==> src/rtl/sleepwell_pkg.sv <==
//============================================================================
// Module   : sleepwell_pkg
// Purpose  : Shared phase encoding, brightness limit and 640x480@60 timing
//            defaults for the sleepwell VGA controller.
// Revision : 1.0  initial release
//============================================================================
`timescale 1ns/1ps
`default_nettype none

package sleepwell_pkg;

  typedef enum logic [1:0] {
    PH_IDLE  = 2'd0,
    PH_DIM   = 2'd1,
    PH_SLEEP = 2'd2,
    PH_WAKE  = 2'd3
  } phase_e;

  localparam logic [5:0] LEVEL_MAX = 6'd63;

  localparam int DEF_H_ACTIVE     = 640;
  localparam int DEF_H_FP         = 16;
  localparam int DEF_H_SYNC       = 96;
  localparam int DEF_H_BP         = 48;
  localparam int DEF_V_ACTIVE     = 480;
  localparam int DEF_V_FP         = 10;
  localparam int DEF_V_SYNC       = 2;
  localparam int DEF_V_BP         = 33;
  localparam int DEF_SLEEP_FRAMES = 120;

  // Brightness never wraps past full scale on the way up.
  function automatic logic [5:0] level_inc(input logic [5:0] lvl);
    return (lvl == LEVEL_MAX) ? LEVEL_MAX : lvl + 6'd1;
  endfunction

endpackage

`default_nettype wire

==> src/rtl/sleepwell_vga_ctrl_if.sv <==
//============================================================================
// Module   : sleepwell_vga_ctrl_if
// Purpose  : Control inputs and video/brightness outputs of the controller.
//            SLEEPWELL_TEST_PATTERN_EN adds the bar output.
// Revision : 1.0  initial release
//============================================================================
`timescale 1ns/1ps
`default_nettype none

interface sleepwell_vga_ctrl_if;
  import sleepwell_pkg::*;

  logic       go;
  logic       abort;
  logic       hsync;
  logic       vsync;
  logic       de;
  logic [9:0] x;
  logic [9:0] y;
  logic       frame_start;
  phase_e     phase;
  logic [5:0] level;
`ifdef SLEEPWELL_TEST_PATTERN_EN
  logic [2:0] bar;
`endif

  modport master (
    input  go,
    input  abort,
    output hsync,
    output vsync,
    output de,
    output x,
    output y,
    output frame_start,
    output phase,
    output level
`ifdef SLEEPWELL_TEST_PATTERN_EN
    ,
    output bar
`endif
  );

  modport slave (
    output go,
    output abort,
    input  hsync,
    input  vsync,
    input  de,
    input  x,
    input  y,
    input  frame_start,
    input  phase,
    input  level
`ifdef SLEEPWELL_TEST_PATTERN_EN
    ,
    input  bar
`endif
  );

endinterface

`default_nettype wire

==> src/rtl/sleepwell_vga_timing.sv <==
//============================================================================
// Module   : sleepwell_vga_timing
// Purpose  : Pixel/line counters with sync, display-enable and frame-start
//            decode, all taken from the same counter registers.
// Revision : 1.0  initial release
//============================================================================
`timescale 1ns/1ps
`default_nettype none

module sleepwell_vga_timing #(
  parameter int H_ACTIVE = 640,
  parameter int H_FP     = 16,
  parameter int H_SYNC   = 96,
  parameter int H_BP     = 48,
  parameter int V_ACTIVE = 480,
  parameter int V_FP     = 10,
  parameter int V_SYNC   = 2,
  parameter int V_BP     = 33
) (
  input  logic       clk,
  input  logic       rst_n,
  output logic [9:0] x,
  output logic [9:0] y,
  output logic       hsync,
  output logic       vsync,
  output logic       de,
  output logic       frame_start
);

  localparam int H_TOTAL = H_ACTIVE + H_FP + H_SYNC + H_BP;
  localparam int V_TOTAL = V_ACTIVE + V_FP + V_SYNC + V_BP;

  localparam logic [9:0] C_H_LAST     = 10'(H_TOTAL - 1);
  localparam logic [9:0] C_V_LAST     = 10'(V_TOTAL - 1);
  localparam logic [9:0] C_H_ACT      = 10'(H_ACTIVE);
  localparam logic [9:0] C_V_ACT      = 10'(V_ACTIVE);
  localparam logic [9:0] C_HS_START   = 10'(H_ACTIVE + H_FP);
  localparam logic [9:0] C_HS_END     = 10'(H_ACTIVE + H_FP + H_SYNC);
  localparam logic [9:0] C_VS_START   = 10'(V_ACTIVE + V_FP);
  localparam logic [9:0] C_VS_END     = 10'(V_ACTIVE + V_FP + V_SYNC);

  logic [9:0] r_x;
  logic [9:0] r_y;
  logic       w_x_last;
  logic       w_y_last;

  assign w_x_last = (r_x == C_H_LAST);
  assign w_y_last = (r_y == C_V_LAST);

  always_ff @(posedge clk or negedge rst_n) begin
    if (!rst_n) begin
      r_x <= '0;
      r_y <= '0;
    end else if (w_x_last) begin
      r_x <= '0;
      r_y <= w_y_last ? 10'd0 : r_y + 10'd1;
    end else begin
      r_x <= r_x + 10'd1;
    end
  end

  assign x           = r_x;
  assign y           = r_y;
  assign hsync       = !((r_x >= C_HS_START) && (r_x < C_HS_END));
  assign vsync       = !((r_y >= C_VS_START) && (r_y < C_VS_END));
  assign de          = (r_x < C_H_ACT) && (r_y < C_V_ACT);
  assign frame_start = w_x_last && w_y_last;

endmodule

`default_nettype wire

==> src/rtl/sleepwell_vga_ctrl.sv <==
//============================================================================
// Module   : sleepwell_vga_ctrl
// Purpose  : VGA timing plus a frame-paced dim/sleep/wake brightness FSM.
//            Optional macro SLEEPWELL_TEST_PATTERN_EN adds a colour-bar index.
// Revision : 1.0  initial release
//============================================================================
`timescale 1ns/1ps
`default_nettype none

module sleepwell_vga_ctrl
  import sleepwell_pkg::*;
#(
  parameter int H_ACTIVE     = DEF_H_ACTIVE,
  parameter int H_FP         = DEF_H_FP,
  parameter int H_SYNC       = DEF_H_SYNC,
  parameter int H_BP         = DEF_H_BP,
  parameter int V_ACTIVE     = DEF_V_ACTIVE,
  parameter int V_FP         = DEF_V_FP,
  parameter int V_SYNC       = DEF_V_SYNC,
  parameter int V_BP         = DEF_V_BP,
  parameter int SLEEP_FRAMES = DEF_SLEEP_FRAMES
) (
  input  logic                 clk,
  input  logic                 rst_n,
  sleepwell_vga_ctrl_if.master bus
);

  localparam logic [7:0] C_SLEEP_LOAD = 8'(SLEEP_FRAMES);

  logic [9:0] w_x;
  logic [9:0] w_y;
  logic       w_de;
  logic       w_hsync;
  logic       w_vsync;
  logic       w_fs;

  sleepwell_vga_timing #(
    .H_ACTIVE (H_ACTIVE),
    .H_FP     (H_FP),
    .H_SYNC   (H_SYNC),
    .H_BP     (H_BP),
    .V_ACTIVE (V_ACTIVE),
    .V_FP     (V_FP),
    .V_SYNC   (V_SYNC),
    .V_BP     (V_BP)
  ) u_timing (
    .clk         (clk),
    .rst_n       (rst_n),
    .x           (w_x),
    .y           (w_y),
    .hsync       (w_hsync),
    .vsync       (w_vsync),
    .de          (w_de),
    .frame_start (w_fs)
  );

  phase_e     r_phase;
  phase_e     w_phase_nxt;
  logic [5:0] r_level;
  logic [5:0] w_level_nxt;
  logic [7:0] r_sleep_cnt;
  logic [7:0] w_sleep_cnt_nxt;

  always_ff @(posedge clk or negedge rst_n) begin
    if (!rst_n) begin
      r_phase     <= PH_IDLE;
      r_level     <= LEVEL_MAX;
      r_sleep_cnt <= 8'd0;
    end else begin
      r_phase     <= w_phase_nxt;
      r_level     <= w_level_nxt;
      r_sleep_cnt <= w_sleep_cnt_nxt;
    end
  end

  // State only advances on the last pixel of a frame, so every frame is uniform.
  always_comb begin
    w_phase_nxt     = r_phase;
    w_level_nxt     = r_level;
    w_sleep_cnt_nxt = r_sleep_cnt;
    if (w_fs) begin
      unique case (r_phase)
        PH_IDLE: begin
          w_level_nxt = LEVEL_MAX;
          if (bus.go && !bus.abort) begin
            w_phase_nxt = PH_DIM;
            w_level_nxt = LEVEL_MAX - 6'd1;
          end
        end
        PH_DIM: begin
          if (bus.abort) begin
            w_phase_nxt = PH_WAKE;
            w_level_nxt = level_inc(r_level);
          end else if (r_level == 6'd0) begin
            w_phase_nxt     = PH_SLEEP;
            w_sleep_cnt_nxt = C_SLEEP_LOAD;
          end else begin
            w_level_nxt = r_level - 6'd1;
          end
        end
        PH_SLEEP: begin
          if (bus.abort || (r_sleep_cnt <= 8'd1)) begin
            w_phase_nxt     = PH_WAKE;
            w_level_nxt     = level_inc(r_level);
            w_sleep_cnt_nxt = 8'd0;
          end else begin
            w_sleep_cnt_nxt = r_sleep_cnt - 8'd1;
          end
        end
        PH_WAKE: begin
          if (r_level == LEVEL_MAX) begin
            w_phase_nxt = PH_IDLE;
          end else begin
            w_level_nxt = level_inc(r_level);
          end
        end
        default: begin
          w_phase_nxt = PH_IDLE;
          w_level_nxt = LEVEL_MAX;
        end
      endcase
    end
  end

  assign bus.x           = w_x;
  assign bus.y           = w_y;
  assign bus.hsync       = w_hsync;
  assign bus.vsync       = w_vsync;
  assign bus.de          = w_de;
  assign bus.frame_start = w_fs;
  assign bus.phase       = r_phase;

`ifdef SLEEPWELL_TEST_PATTERN_EN
  assign bus.level = ((r_phase == PH_IDLE) && !bus.go) ? LEVEL_MAX : r_level;
  assign bus.bar   = w_de ? w_x[9:7] : 3'd0;
`else
  assign bus.level = r_level;
`endif

endmodule

`default_nettype wire

==> src/flat_wrapper.sv <==
// flat-port wrapper written by rule: the top's interface ports become plain ports
module sleepwell_vga_ctrl_flat import sleepwell_pkg::*;
#(
  parameter int H_ACTIVE     = DEF_H_ACTIVE,
  parameter int H_FP         = DEF_H_FP,
  parameter int H_SYNC       = DEF_H_SYNC,
  parameter int H_BP         = DEF_H_BP,
  parameter int V_ACTIVE     = DEF_V_ACTIVE,
  parameter int V_FP         = DEF_V_FP,
  parameter int V_SYNC       = DEF_V_SYNC,
  parameter int V_BP         = DEF_V_BP,
  parameter int SLEEP_FRAMES = DEF_SLEEP_FRAMES
)
  (clk, rst_n, bus_go, bus_abort, bus_hsync, bus_vsync, bus_de, bus_x, bus_y, bus_frame_start, bus_phase, bus_level);
  sleepwell_vga_ctrl_if bus_i ();
  input  logic clk;
  input  logic rst_n;
  input wire logic [$bits(bus_i.go)-1:0] bus_go;
  input wire logic [$bits(bus_i.abort)-1:0] bus_abort;
  output wire logic [$bits(bus_i.hsync)-1:0] bus_hsync;
  output wire logic [$bits(bus_i.vsync)-1:0] bus_vsync;
  output wire logic [$bits(bus_i.de)-1:0] bus_de;
  output wire logic [$bits(bus_i.x)-1:0] bus_x;
  output wire logic [$bits(bus_i.y)-1:0] bus_y;
  output wire logic [$bits(bus_i.frame_start)-1:0] bus_frame_start;
  output wire logic [$bits(bus_i.phase)-1:0] bus_phase;
  output wire logic [$bits(bus_i.level)-1:0] bus_level;
  assign bus_i.go = bus_go;
  assign bus_i.abort = bus_abort;
  assign bus_hsync = bus_i.hsync;
  assign bus_vsync = bus_i.vsync;
  assign bus_de = bus_i.de;
  assign bus_x = bus_i.x;
  assign bus_y = bus_i.y;
  assign bus_frame_start = bus_i.frame_start;
  assign bus_phase = bus_i.phase;
  assign bus_level = bus_i.level;
  sleepwell_vga_ctrl #(.H_ACTIVE(H_ACTIVE), .H_FP(H_FP), .H_SYNC(H_SYNC), .H_BP(H_BP), .V_ACTIVE(V_ACTIVE), .V_FP(V_FP), .V_SYNC(V_SYNC), .V_BP(V_BP), .SLEEP_FRAMES(SLEEP_FRAMES)) u_core (.clk(clk), .rst_n(rst_n), .bus(bus_i));
endmodule
==> config.mk <==
export PLATFORM = ihp-sg13g2
export DESIGN_NAME = sleepwell_vga_ctrl_flat
export DESIGN_NICKNAME = d
export VERILOG_FILES = /design/src/rtl/sleepwell_pkg.sv /design/src/rtl/sleepwell_vga_ctrl_if.sv /design/src/rtl/sleepwell_vga_timing.sv /design/src/rtl/sleepwell_vga_ctrl.sv /design/src/flat_wrapper.sv
export SDC_FILE = /design/constraint.sdc
export NUM_CORES = 1
export LEC_CHECK = 0
export BUFFER_PORTS_ARGS = -buffer_cell sg13g2_buf_4
export CELL_PAD_IN_SITES_DETAIL_PLACEMENT = 2
export CELL_PAD_IN_SITES_GLOBAL_PLACEMENT = 2
export CORE_MARGIN = 20
export CORE_UTILIZATION = 25
export DETAILED_ROUTE_END_ITERATION = 12
export GPL_TIMING_DRIVEN = 0
export PLACE_DENSITY = 0.67
export SLEW_MARGIN = 20
export SYNTH_ARGS = -nofsm -noshare
export SYNTH_HDL_FRONTEND = slang
export SYNTH_HIERARCHICAL = 1
export SYNTH_SLANG_ARGS = --single-unit
==> constraint.sdc <==
create_clock -name clk -period 1.5 [get_ports clk]
set_input_delay 0.225 -clock clk [delete_from_list [all_inputs] [get_ports clk]]
set_output_delay 0.225 -clock clk [all_outputs]
set_load 0.01 [all_outputs]
==> results.json, run 1 <==
{
  "status": "finished clean",
  "cp-end-kind": "flip-flop",
  "gp_congestion": 0.477,
  "synthCells": 253,
  "power_leakage_nw": 645,
  "synth_warnings": 5,
  "ant_nets": 0,
  "peakVddDrop_mv": 5.44,
  "cp.arrival_ps": 1570,
  "clkTransAtPathRegs_ps": 50,
  "ctsHoldBuffers": 0,
  "reg2reg_slack_ps": 30,
  "fill_cells": 1069,
  "rr_endpoint": "u_core/bus.level[2]$_DFFE_PN1P_",
  "hold_viol": 0,
  "total_power_mw": 1.81,
  "cp.required_ps": 1600,
  "rsz0062_at_grt": "yes",
  "vias_per_cell": 6.08,
  "io_pins": 36,
  "drive_above_1_share": 0.258,
  "die_x_um": 165,
  "tapCellCount": 0,
  "antenna_cells": 0,
  "die_h_um": 165,
  "drc": 0,
  "crit_start": "u_core/bus.phase[1]$_DFFE_PN0P_",
  "critPathKind": "flip-flop to flip-flop",
  "dp_hpwl_mm": 7.10,
  "drt_iter0_drc": 68,
  "maxCapViolCount": 0,
  "fmax_mhz": 679,
  "syn_nets": 257,
  "rows": 32,
  "fanout_violations": 0,
  "crit_fanout": 8,
  "clk_latency_ps": 230,
  "vias": 2074,
  "overflow": 0,
  "antenna_found_initial": 0,
  "setup.worst_path.end": "u_core/bus.level[2]$_DFFE_PN1P_",
  "cts_buffers": 9,
  "drt_wl_total_mm": 9.56,
  "relSlewSlack": 0.884,
  "root_buffer": "buf_4",
  "ctsHtreeMaxLevel": 3,
  "final_cells": 341,
  "dr.pass1.iters": 4,
  "grt_pass1_wl_mm": 15.6,
  "final.period_utilization": 0.982,
  "syn2layout_area_growth_pct": 28.1,
  "fp.coreArea_um2": 15000,
  "period_needed_ps": 1470,
  "grt_pass1_vias": 2255,
  "syn_avg_cell_area_um2": 15.3,
  "drv_slew": 0,
  "synth_area_um2": 3880,
  "fin_nets": 340,
  "hold_path_class": "input pin to flip-flop",
  "clock-sinks": 36,
  "wl_per_cell_um": 28.0,
  "power_density_nw_per_um2": 364,
  "worst_setup_path_start_kind": "flip-flop",
  "dieArea_um2": 27100,
  "whs_ps": 273,
  "worstMarginPinSlew_ps": 292,
  "dp_cells": 302,
  "ctsLongestPathBuffers": 2,
  "reg2reg_depth": 8,
  "initial_utilization": 0.258,
  "synth_seq_cells": 36,
  "skew_ps": 13.4,
  "final_area_um2": 4970,
  "yosysUniqueCellTypes": 35,
  "setup-violations-final": 0,
  "cts_tree": "built",
  "grt_max_degree": 9,
  "dpl_cell_area_um2": 4530,
  "ys.flop_type": "dfrbpq_1",
  "ys_seq_area_frac": 0.454,
  "r2r_start": "u_core/bus.phase[1]$_DFFE_PN0P_",
  "grt_use_total": 0.0509,
  "io_buffers": 35
}
## registers in the layout, indices dropped and copies added (netlist names)
register,cells
u_core/r_sleep_cnt,8
u_core/u_timing/x,10
u_core/u_timing/y,10
u_core/bus.phase,2
u_core/bus.level,6
## repair_timing
item | in CTS | in global routing
cloned | 0 | 0
endpoints found under the setup margin | 17 | 15
pin swaps | 8 | 8
setup buffers | 21 | 4
resized for setup | 11 | 13
## cell usage in the layout (no fill, tap or decap), types with 2 or more instances in the layout
| master | count |
|---|---|
| inv_1 | 22 |
| dfrbpq_2 | 8 |
| nor2_2 | 5 |
| a21o_1 | 4 |
| nand2_1 | 23 |
| buf_8 | 4 |
| or4_1 | 2 |
| nor4_1 | 2 |
| buf_4 | 45 |
| nand2_2 | 7 |
| and2_1 | 4 |
| nor4_2 | 4 |
| nor2_1 | 13 |
| nor3_1 | 8 |
| or3_1 | 2 |
| nor2b_1 | 5 |
| nand3b_1 | 3 |
| o21ai_1 | 30 |
| a221oi_1 | 4 |
| a21oi_1 | 18 |
| buf_2 | 8 |
| and4_2 | 2 |
| nand4_1 | 5 |
| buf_1 | 32 |
| and4_1 | 3 |
| xnor2_1 | 11 |
| nand2b_1 | 3 |
| mux2_1 | 5 |
| nand3_1 | 15 |
| dfrbpq_1 | 28 |
| a22oi_1 | 5 |
| or2_1 | 3 |
| xor2_1 | 2 |
## where the power goes
| part | internal (mW) | switching (mW) |
|---|---|---|
| Sequential | 1.28 | 0 |
| Clock | 0.251 | 0.254 |
| Combinational | 0.00750 | 0.0195 |
| Total | 1.54 | 0.274 |
## area by class of cell
type / count / area, um2 / share of cell area
Buffer: 4 / 54.4 / 0.0109
Multi-Input combinational cell: 193 / 2010 / 0.405
Timing Repair Buffer: 73 / 846 / 0.170
Sequential cell: 36 / 1780 / 0.358
Clock inverter: 4 / 21.8 / 0.00438
Inverter: 19 / 109 / 0.0219
Clock buffer: 12 / 152 / 0.0306
## cell families (layout without fill, tap and decap cells)
family | count (synthesis) | count (layout) | share of synthesized area
XOR/XNOR | 13 | 13 | 0.0486
buffers and inverters | 24 | 112 | 0.0430
AO/OA/AOI/OAI | 62 | 62 | 0.157
AND/OR/NAND/NOR | 113 | 113 | 0.274
multiplexers | 5 | 5 | 0.0234
flip-flops | 36 | 36 | 0.454
## metrics by stage
| stage | utilization | setup WS [ps] | setup TNS, ps |
|---|---|---|---|
| floorplan | - | -54.3 | -204 |
| finish | 0.331 | 27.2 | 0 |
| CTS | 0.326 | -19.6 | -28.4 |
| global route | 0.331 | -112 | -1230 |
| global placement | 0.295 | -455 | -5440 |
| detailed placement | 0.301 | -499 | -6290 |
## worst max-delay path, stage by stage (launching register included)
cell,delay [ps]
dfrbpq_1,220
buf_2,110
buf_1,160
nor2b_1,270
a21oi_2,120
o21ai_1,210
buf_2,150
nand2_2,50
o21ai_1,40
## worst min-delay path by stage
stage	start	to	slack, ps	cells after the start
2_1_floorplan	u_core/r_sleep_cnt[7]$_DFFE_PN0P_	u_core/r_sleep_cnt[7]$_DFFE_PN0P_	250	1
3_3_place_gp	u_core/r_sleep_cnt[7]$_DFFE_PN0P_	u_core/r_sleep_cnt[7]$_DFFE_PN0P_	270	1
3_5_place_dp	u_core/r_sleep_cnt[7]$_DFFE_PN0P_	u_core/r_sleep_cnt[7]$_DFFE_PN0P_	270	1
4_1_cts	bus_abort	u_core/bus.phase[1]$_DFFE_PN0P_	260	3
5_1_grt	bus_abort	u_core/bus.phase[1]$_DFFE_PN0P_	270	3
6_report	bus_abort	u_core/bus.phase[1]$_DFFE_PN0P_	270	3
## layer usage
layer	global-route usage	routed length, um	vias up
Metal1	-	-	1097
Metal4	0	94	0
Metal5	0	0	-
Metal2	0.137	5560	961
Metal3	0.0738	3910	16
## synth_stat cells, types with 2 or more instances
master / n / area share
a21o_1: 4 / 0.013
a21oi_1: 19 / 0.044
a221oi_1: 4 / 0.015
a22oi_1: 5 / 0.014
and2_1: 5 / 0.012
and4_1: 3 / 0.011
and4_2: 2 / 0.0084
buf_2: 2 / 0.0047
dfrbpq_1: 36 / 0.45
inv_1: 19 / 0.027
mux2_1: 5 / 0.023
nand2_1: 27 / 0.050
nand2_2: 3 / 0.0084
nand2b_1: 3 / 0.0070
nand3_1: 15 / 0.035
nand3b_1: 3 / 0.0098
nand4_1: 5 / 0.014
nor2_1: 15 / 0.028
nor2_2: 3 / 0.0084
nor2b_1: 5 / 0.012
nor3_1: 8 / 0.019
nor4_1: 5 / 0.014
o21ai_1: 30 / 0.070
or2_1: 3 / 0.0070
or3_1: 2 / 0.0065
or4_1: 2 / 0.0075
xnor2_1: 11 / 0.041
xor2_1: 2 / 0.0075
Note: power is estimated with default switching activity, not from simulation.
==> run 2, diff against run 1 <==
--- a/config.mk
+++ b/config.mk
@@ -8,6 +8,7 @@
 export BUFFER_PORTS_ARGS = -buffer_cell sg13g2_buf_4
 export CELL_PAD_IN_SITES_DETAIL_PLACEMENT = 2
 export CELL_PAD_IN_SITES_GLOBAL_PLACEMENT = 2
+export CORE_ASPECT_RATIO = 1.75
 export CORE_MARGIN = 20
 export CORE_UTILIZATION = 25
 export DETAILED_ROUTE_END_ITERATION = 12
==> run 2 against run 1 <==
Wire length grew 9.0%. Die area grew 1.5%. Via count rose by 5.1%. Utilization up 0.87 points. Worst hold slack improved by 4.5 ps. Clock skew down 11 ps. Fmax shrank 0.14%. Clock power grew 50%. Cell area is 1.4% higher. Highest routed layer unchanged.
==> results.json, run 2 (synthesized netlist as in run 1, its figures left out) <==
{
  "worst_setup_path_start_kind": "flip-flop",
  "routed-wl-metal4_um": 255,
  "comb_power_share": 0.013,
  "crit_path_max_incr_delay_ps": 190,
  "path_buf_inv": 3,
  "hold_depth": 1,
  "gp_congestion": 0.501,
  "antenna_found_initial": 0,
  "clk_latency_ps": 170,
  "syn2layout_area_growth_pct": 30.0,
  "drv_slew": 0,
  "io_pins": 36,
  "cp-end-kind": "flip-flop",
  "worstMarginPinSlew_ps": 337,
  "power_density_nw_per_um2": 410,
  "fanout_violations": 0,
  "dp_hpwl_mm": 7.63,
  "ctsHoldBuffers": 0,
  "wl_metal3_mm": 4.08,
  "drive_above_1_share": 0.240,
  "cts_buffers": 9,
  "fp.coreArea_um2": 14900,
  "vias_per_cell": 6.37,
  "final_cell_mix": "buf_4 (37), buf_1 (34), dfrbpq_1 (32)",
  "cp_num_cells": 11,
  "wl_per_cell_um": 30.5,
  "wl_metal2_mm": 6.09,
  "fmax_mhz": 678,
  "critPathKind": "flip-flop to flip-flop",
  "p_int_mw": 1.76,
  "peakVddDrop_mv": 2.26,
  "drt_iter0_drc": 94,
  "antenna_cells": 0,
  "crit_family": "simple AND/OR/NAND/NOR gates",
  "grt_max_degree": 9,
  "mostFrequentLayoutCell": "buf_4",
  "cts_tree": "built",
  "hold_viol": 0,
  "cp_slowest_cell": "dfrbpq_2",
  "setup_tns_ps": 0,
  "dpl_cell_area_um2": 4530,
  "io_buffers": 35,
  "rows": 42,
  "overflow": 0,
  "p_switching_mw": 0.309,
  "grt_use_total": 0.0547,
  "top_layer": "Metal4",
  "drt_wl_total_mm": 10.4,
  "tapCellCount": 0,
  "reg2reg_depth": 11,
  "drc": 0,
  "grt_pass1_vias": 2267,
  "skew_ps": 2.82,
  "ctsLongestPathBuffers": 2,
  "initial_utilization": 0.261,
  "final_util": 0.339,
  "swShare": 0.149,
  "cp.arrival_ps": 1520,
  "grt_pass1_wl_mm": 16.2,
  "dr.pass1.iters": 4,
  "final.period_utilization": 0.983,
  "dieArea_um2": 27500,
  "cp.required_ps": 1550,
  "root_buffer": "buf_8",
  "power_frac_seq": 0.620,
  "clock-sinks": 36,
  "die_x_um": 134,
  "hold_path_class": "flip-flop to flip-flop",
  "crit_fanout": 6,
  "power_leakage_nw": 630,
  "ctsHtreeMaxLevel": 3,
  "period_needed_ps": 1470,
  "final_area_um2": 5040,
  "die_h_um": 205,
  "maxCapViolCount": 0,
  "status": "finished clean",
  "ant_nets": 0,
  "relSlewSlack": 0.866,
  "clkTransAtPathRegs_ps": 30,
  "rsz0062_at_grt": "yes",
  "critical_path.cell_chain": "and4_2 > and2_2 > nand3b_1 > nor2_2 > buf_8 > inv_8 > nor4_2 > o21ai_1 > buf_4 > a221oi_1 > a21oi_1",
  "setup-violations-final": 0,
  "vias": 2179,
  "p_clk_frac": 0.367,
  "fill_cells": 1059,
  "fin_nets": 341
}
==> run 2: path summary, 6_finish.rpt <==
kind | end | startpoint | slack (ps)
hold / removal | u_core/r_sleep_cnt[7]$_DFFE_PN0P_ | u_core/r_sleep_cnt[7]$_DFFE_PN0P_ | 280
hold reg to reg | u_core/r_sleep_cnt[7]$_DFFE_PN0P_ | u_core/r_sleep_cnt[7]$_DFFE_PN0P_ | 280
min in group asynchronous | u_core/u_timing/x[4]$_DFF_PN0_ | rst_n | 440
setup / recovery | u_core/bus.level[0]$_DFFE_PN1P_ | u_core/u_timing/x[0]$_DFF_PN0_ | 30
setup reg to reg | u_core/bus.level[0]$_DFFE_PN1P_ | u_core/u_timing/x[0]$_DFF_PN0_ | 30
max in group asynchronous | u_core/u_timing/x[1]$_DFF_PN0_ | rst_n | 450
==> run 2: cell type report <==
| type | count | area [um2] | area share |
|---|---|---|---|
| multi-input combinational | 193 | 2000 | 0.397 |
| buffer | 4 | 54.4 | 0.0108 |
| timing repair buffer | 74 | 842 | 0.167 |
| clock inverter | 4 | 21.8 | 0.00432 |
| inverter | 19 | 118 | 0.0234 |
| clock buffer | 12 | 234 | 0.0464 |
| sequential | 36 | 1770 | 0.351 |
==> run 2: metal layers <==
| layer | vias to the layer above | global-route usage |
|---|---|---|
| Metal2 | 1041 | 0.154 |
| Metal1 | 1105 | - |
| Metal4 | 0 | 0.00119 |
| Metal5 | - | 0 |
| Metal3 | 33 | 0.0732 |
==> run 2: power by group through the flow <==
stage	Clock, mW	Sequential (mW)	Combinational, mW
floorplan	0	1.29	0.00239
global placement	0	1.29	0.0233
detailed placement	0	1.29	0.0277
CTS	0.783	1.28	0.0278
global route	0.824	1.28	0.0301
finish	0.760	1.28	0.0268
==> run 2: timing repair <==
action | 4_1_cts | 5_1_grt
setup buffers | 25 | 4
resized for setup | 3 | 10
endpoints found under the setup margin | 17 | 18
pin swaps | 7 | 10
==> run 2: metrics by stage <==
stage	hold slack [ps]	instances	setup WS (ps)	total power, mW
after floorplan	254	253	-54.3	1.30
after global placement	268	288	-448	1.32
after detailed placement	270	301	-426	1.32
after CTS	279	342	1.88	2.09
after global routing	285	342	-86.7	2.14
final	278	342	25.1	2.07
==> run 3, diff against run 2 <==
--- a/config.mk
+++ b/config.mk
@@ -11,6 +11,8 @@
 export CORE_ASPECT_RATIO = 1.75
 export CORE_MARGIN = 20
 export CORE_UTILIZATION = 25
+export CTS_BUF_LIST = sg13g2_buf_8 sg13g2_buf_16
+export CTS_CLUSTER_DIAMETER = 120
 export DETAILED_ROUTE_END_ITERATION = 12
 export GPL_TIMING_DRIVEN = 0
 export PLACE_DENSITY = 0.67
==> run 3 against run 2 <==
The run now ends with negative setup slack unresolved. Final cell count unchanged. Global-route usage decreased by 0.052 points. Clock-buffer cell count decreased by 3. Worst setup slack got worse by 55 ps. Via count increased by 0.73%. Sequential share of layout area about the same. Critical path type unchanged. Largest cell class unchanged. Highest routed layer unchanged.
==> results.json, run 3 (synthesized netlist as in run 1, its figures left out) <==
{
  "status": "finished with violations",
  "violations": "negative setup slack",
  "crit_family": "simple AND/OR/NAND/NOR gates",
  "use_metal4": 0.000340,
  "vias_per_cell": 6.42,
  "dpl_cell_area_um2": 4530,
  "die_x_um": 134,
  "wl_metal2_mm": 6.16,
  "fill_cells": 1055,
  "power_leakage_nw": 629,
  "setup-violations-final": 4,
  "fmax_mhz": 654,
  "skew_ps": 4.99,
  "cts_buffers": 9,
  "final_cells": 342,
  "ctsHoldBuffers": 0,
  "setup_tns_ps": -71.3,
  "drive_above_1_share": 0.246,
  "final_util": 0.340,
  "ctsLongestPathBuffers": 2,
  "peakVddDrop_mv": 1.96,
  "p_int_mw": 1.74,
  "path_buf_inv": 3,
  "drc": 0,
  "cp_slowest_cell": "dfrbpq_2",
  "maxCapViolCount": 0,
  "wl_metal3_mm": 4.14,
  "power_density_nw_per_um2": 408,
  "crit_fanout": 6,
  "worst_setup_path_start_kind": "flip-flop",
  "antenna_found_initial": 0,
  "grt_use_metal2": 0.153,
  "clkTransAtPathRegs_ps": 30,
  "comb_power_share": 0.013,
  "final_critical_path_setup_slack_ps": -29.8,
  "gr-usage-metal3": 0.0725,
  "cp-end-kind": "flip-flop",
  "pre_cts_ws_ps": -426,
  "io_buffers": 35,
  "routed-wl-metal4_um": 197,
  "period_needed_ps": 1530,
  "rows": 42,
  "swShare": 0.153,
  "worstMarginPinSlew_ps": 326,
  "ant_nets": 0,
  "grt_most_used_layer": "Metal2",
  "fin_nets": 341,
  "relSlewSlack": 0.870,
  "critPathKind": "flip-flop to flip-flop",
  "mostFrequentLayoutCell": "buf_4",
  "rsz0062_at_grt": "yes",
  "whs_ps": 277,
  "drv_slew": 0,
  "drt_wl_total_mm": 10.5,
  "reg2reg_slack_ps": -30,
  "dr.pass1.iters": 4,
  "fanout_violations": 0,
  "fp.coreArea_um2": 14900,
  "power_frac_seq": 0.623,
  "final_cell_mix": "buf_4 (37), buf_1 (31), dfrbpq_1 (31)",
  "gp_congestion": 0.501,
  "clk_latency_ps": 170,
  "dieArea_um2": 27500,
  "dp_cells": 301,
  "cp.required_ps": 1540,
  "crit_path_max_incr_delay_ps": 190,
  "wl_per_cell_um": 30.7,
  "grt_pass1_wl_mm": 16.1,
  "antenna_cells": 0,
  "clock-sinks": 36,
  "cp.arrival_ps": 1570,
  "initial_utilization": 0.261,
  "drt_iter0_drc": 114,
  "vias": 2195,
  "cts_tree": "built",
  "tapCellCount": 0,
  "total_power_mw": 2.06,
  "hold_viol": 0,
  "io_pins": 36,
  "grt_pass1_vias": 2245,
  "final.period_utilization": 1.02,
  "ctsHtreeMaxLevel": 3,
  "p_switching_mw": 0.314,
  "hold_path_class": "flip-flop to flip-flop",
  "overflow": 0,
  "syn2layout_area_growth_pct": 30.0,
  "final_area_um2": 5050,
  "p_clk_frac": 0.364,
  "die_h_um": 205,
  "dp_hpwl_mm": 7.63,
  "grt_use_total": 0.0542,
  "grt_max_degree": 9,
  "root_buffer": "buf_8",
  "critical_path.cell_chain": "and4_2 > and2_2 > nand3b_1 > nor2_2 > buf_8 > inv_8 > nor4_2 > o21ai_1 > buf_4 > a221oi_1 > a21oi_1"
}
## run 3: layer usage
layer   vias up  share of wire
Metal5        -              0
Metal4        0          0.019
Metal3       21           0.39
Metal2     1068           0.59
Metal1     1106              -
## run 3: area by class of cell
type	count	area [um2]	area share
buffer	4	54.4	0.0108
clock buffer	9	212	0.0421
clock inverter	7	38.1	0.00755
inverter	19	118	0.0234
multi-input combinational	193	2010	0.398
sequential	36	1770	0.351
timing repair buffer	74	842	0.167
## run 3: worst paths after layout
path,from,to,cells past startpoint
worst max-delay path,u_core/u_timing/x[0]$_DFF_PN0_,u_core/bus.level[0]$_DFFE_PN1P_,11
worst min-delay path,u_core/r_sleep_cnt[7]$_DFFE_PN0P_,u_core/r_sleep_cnt[7]$_DFFE_PN0P_,1
worst max register to register,u_core/u_timing/x[0]$_DFF_PN0_,u_core/bus.level[0]$_DFFE_PN1P_,11
worst min register to register,u_core/r_sleep_cnt[7]$_DFFE_PN0P_,u_core/r_sleep_cnt[7]$_DFFE_PN0P_,1
max in group asynchronous,rst_n,u_core/u_timing/x[1]$_DFF_PN0_,4
min in group asynchronous,rst_n,u_core/u_timing/x[4]$_DFF_PN0_,2
## run 3: power by group through the flow
stage          clock network (mW)  registers [mW]  logic (mW)
2_1_floorplan                   0            1.29     0.00239
3_3_place_gp                    0            1.29      0.0233
3_5_place_dp                    0            1.29      0.0277
4_1_cts                     0.767            1.28      0.0278
5_1_grt                     0.810            1.28      0.0299
6_report                    0.750            1.28      0.0267
## run 3: repair_timing
action | 4_1_cts | 5_1_grt
setup endpoints to repair | 17 | 18
pin swaps | 7 | 10
setup buffers | 25 | 4
resized for setup | 3 | 12
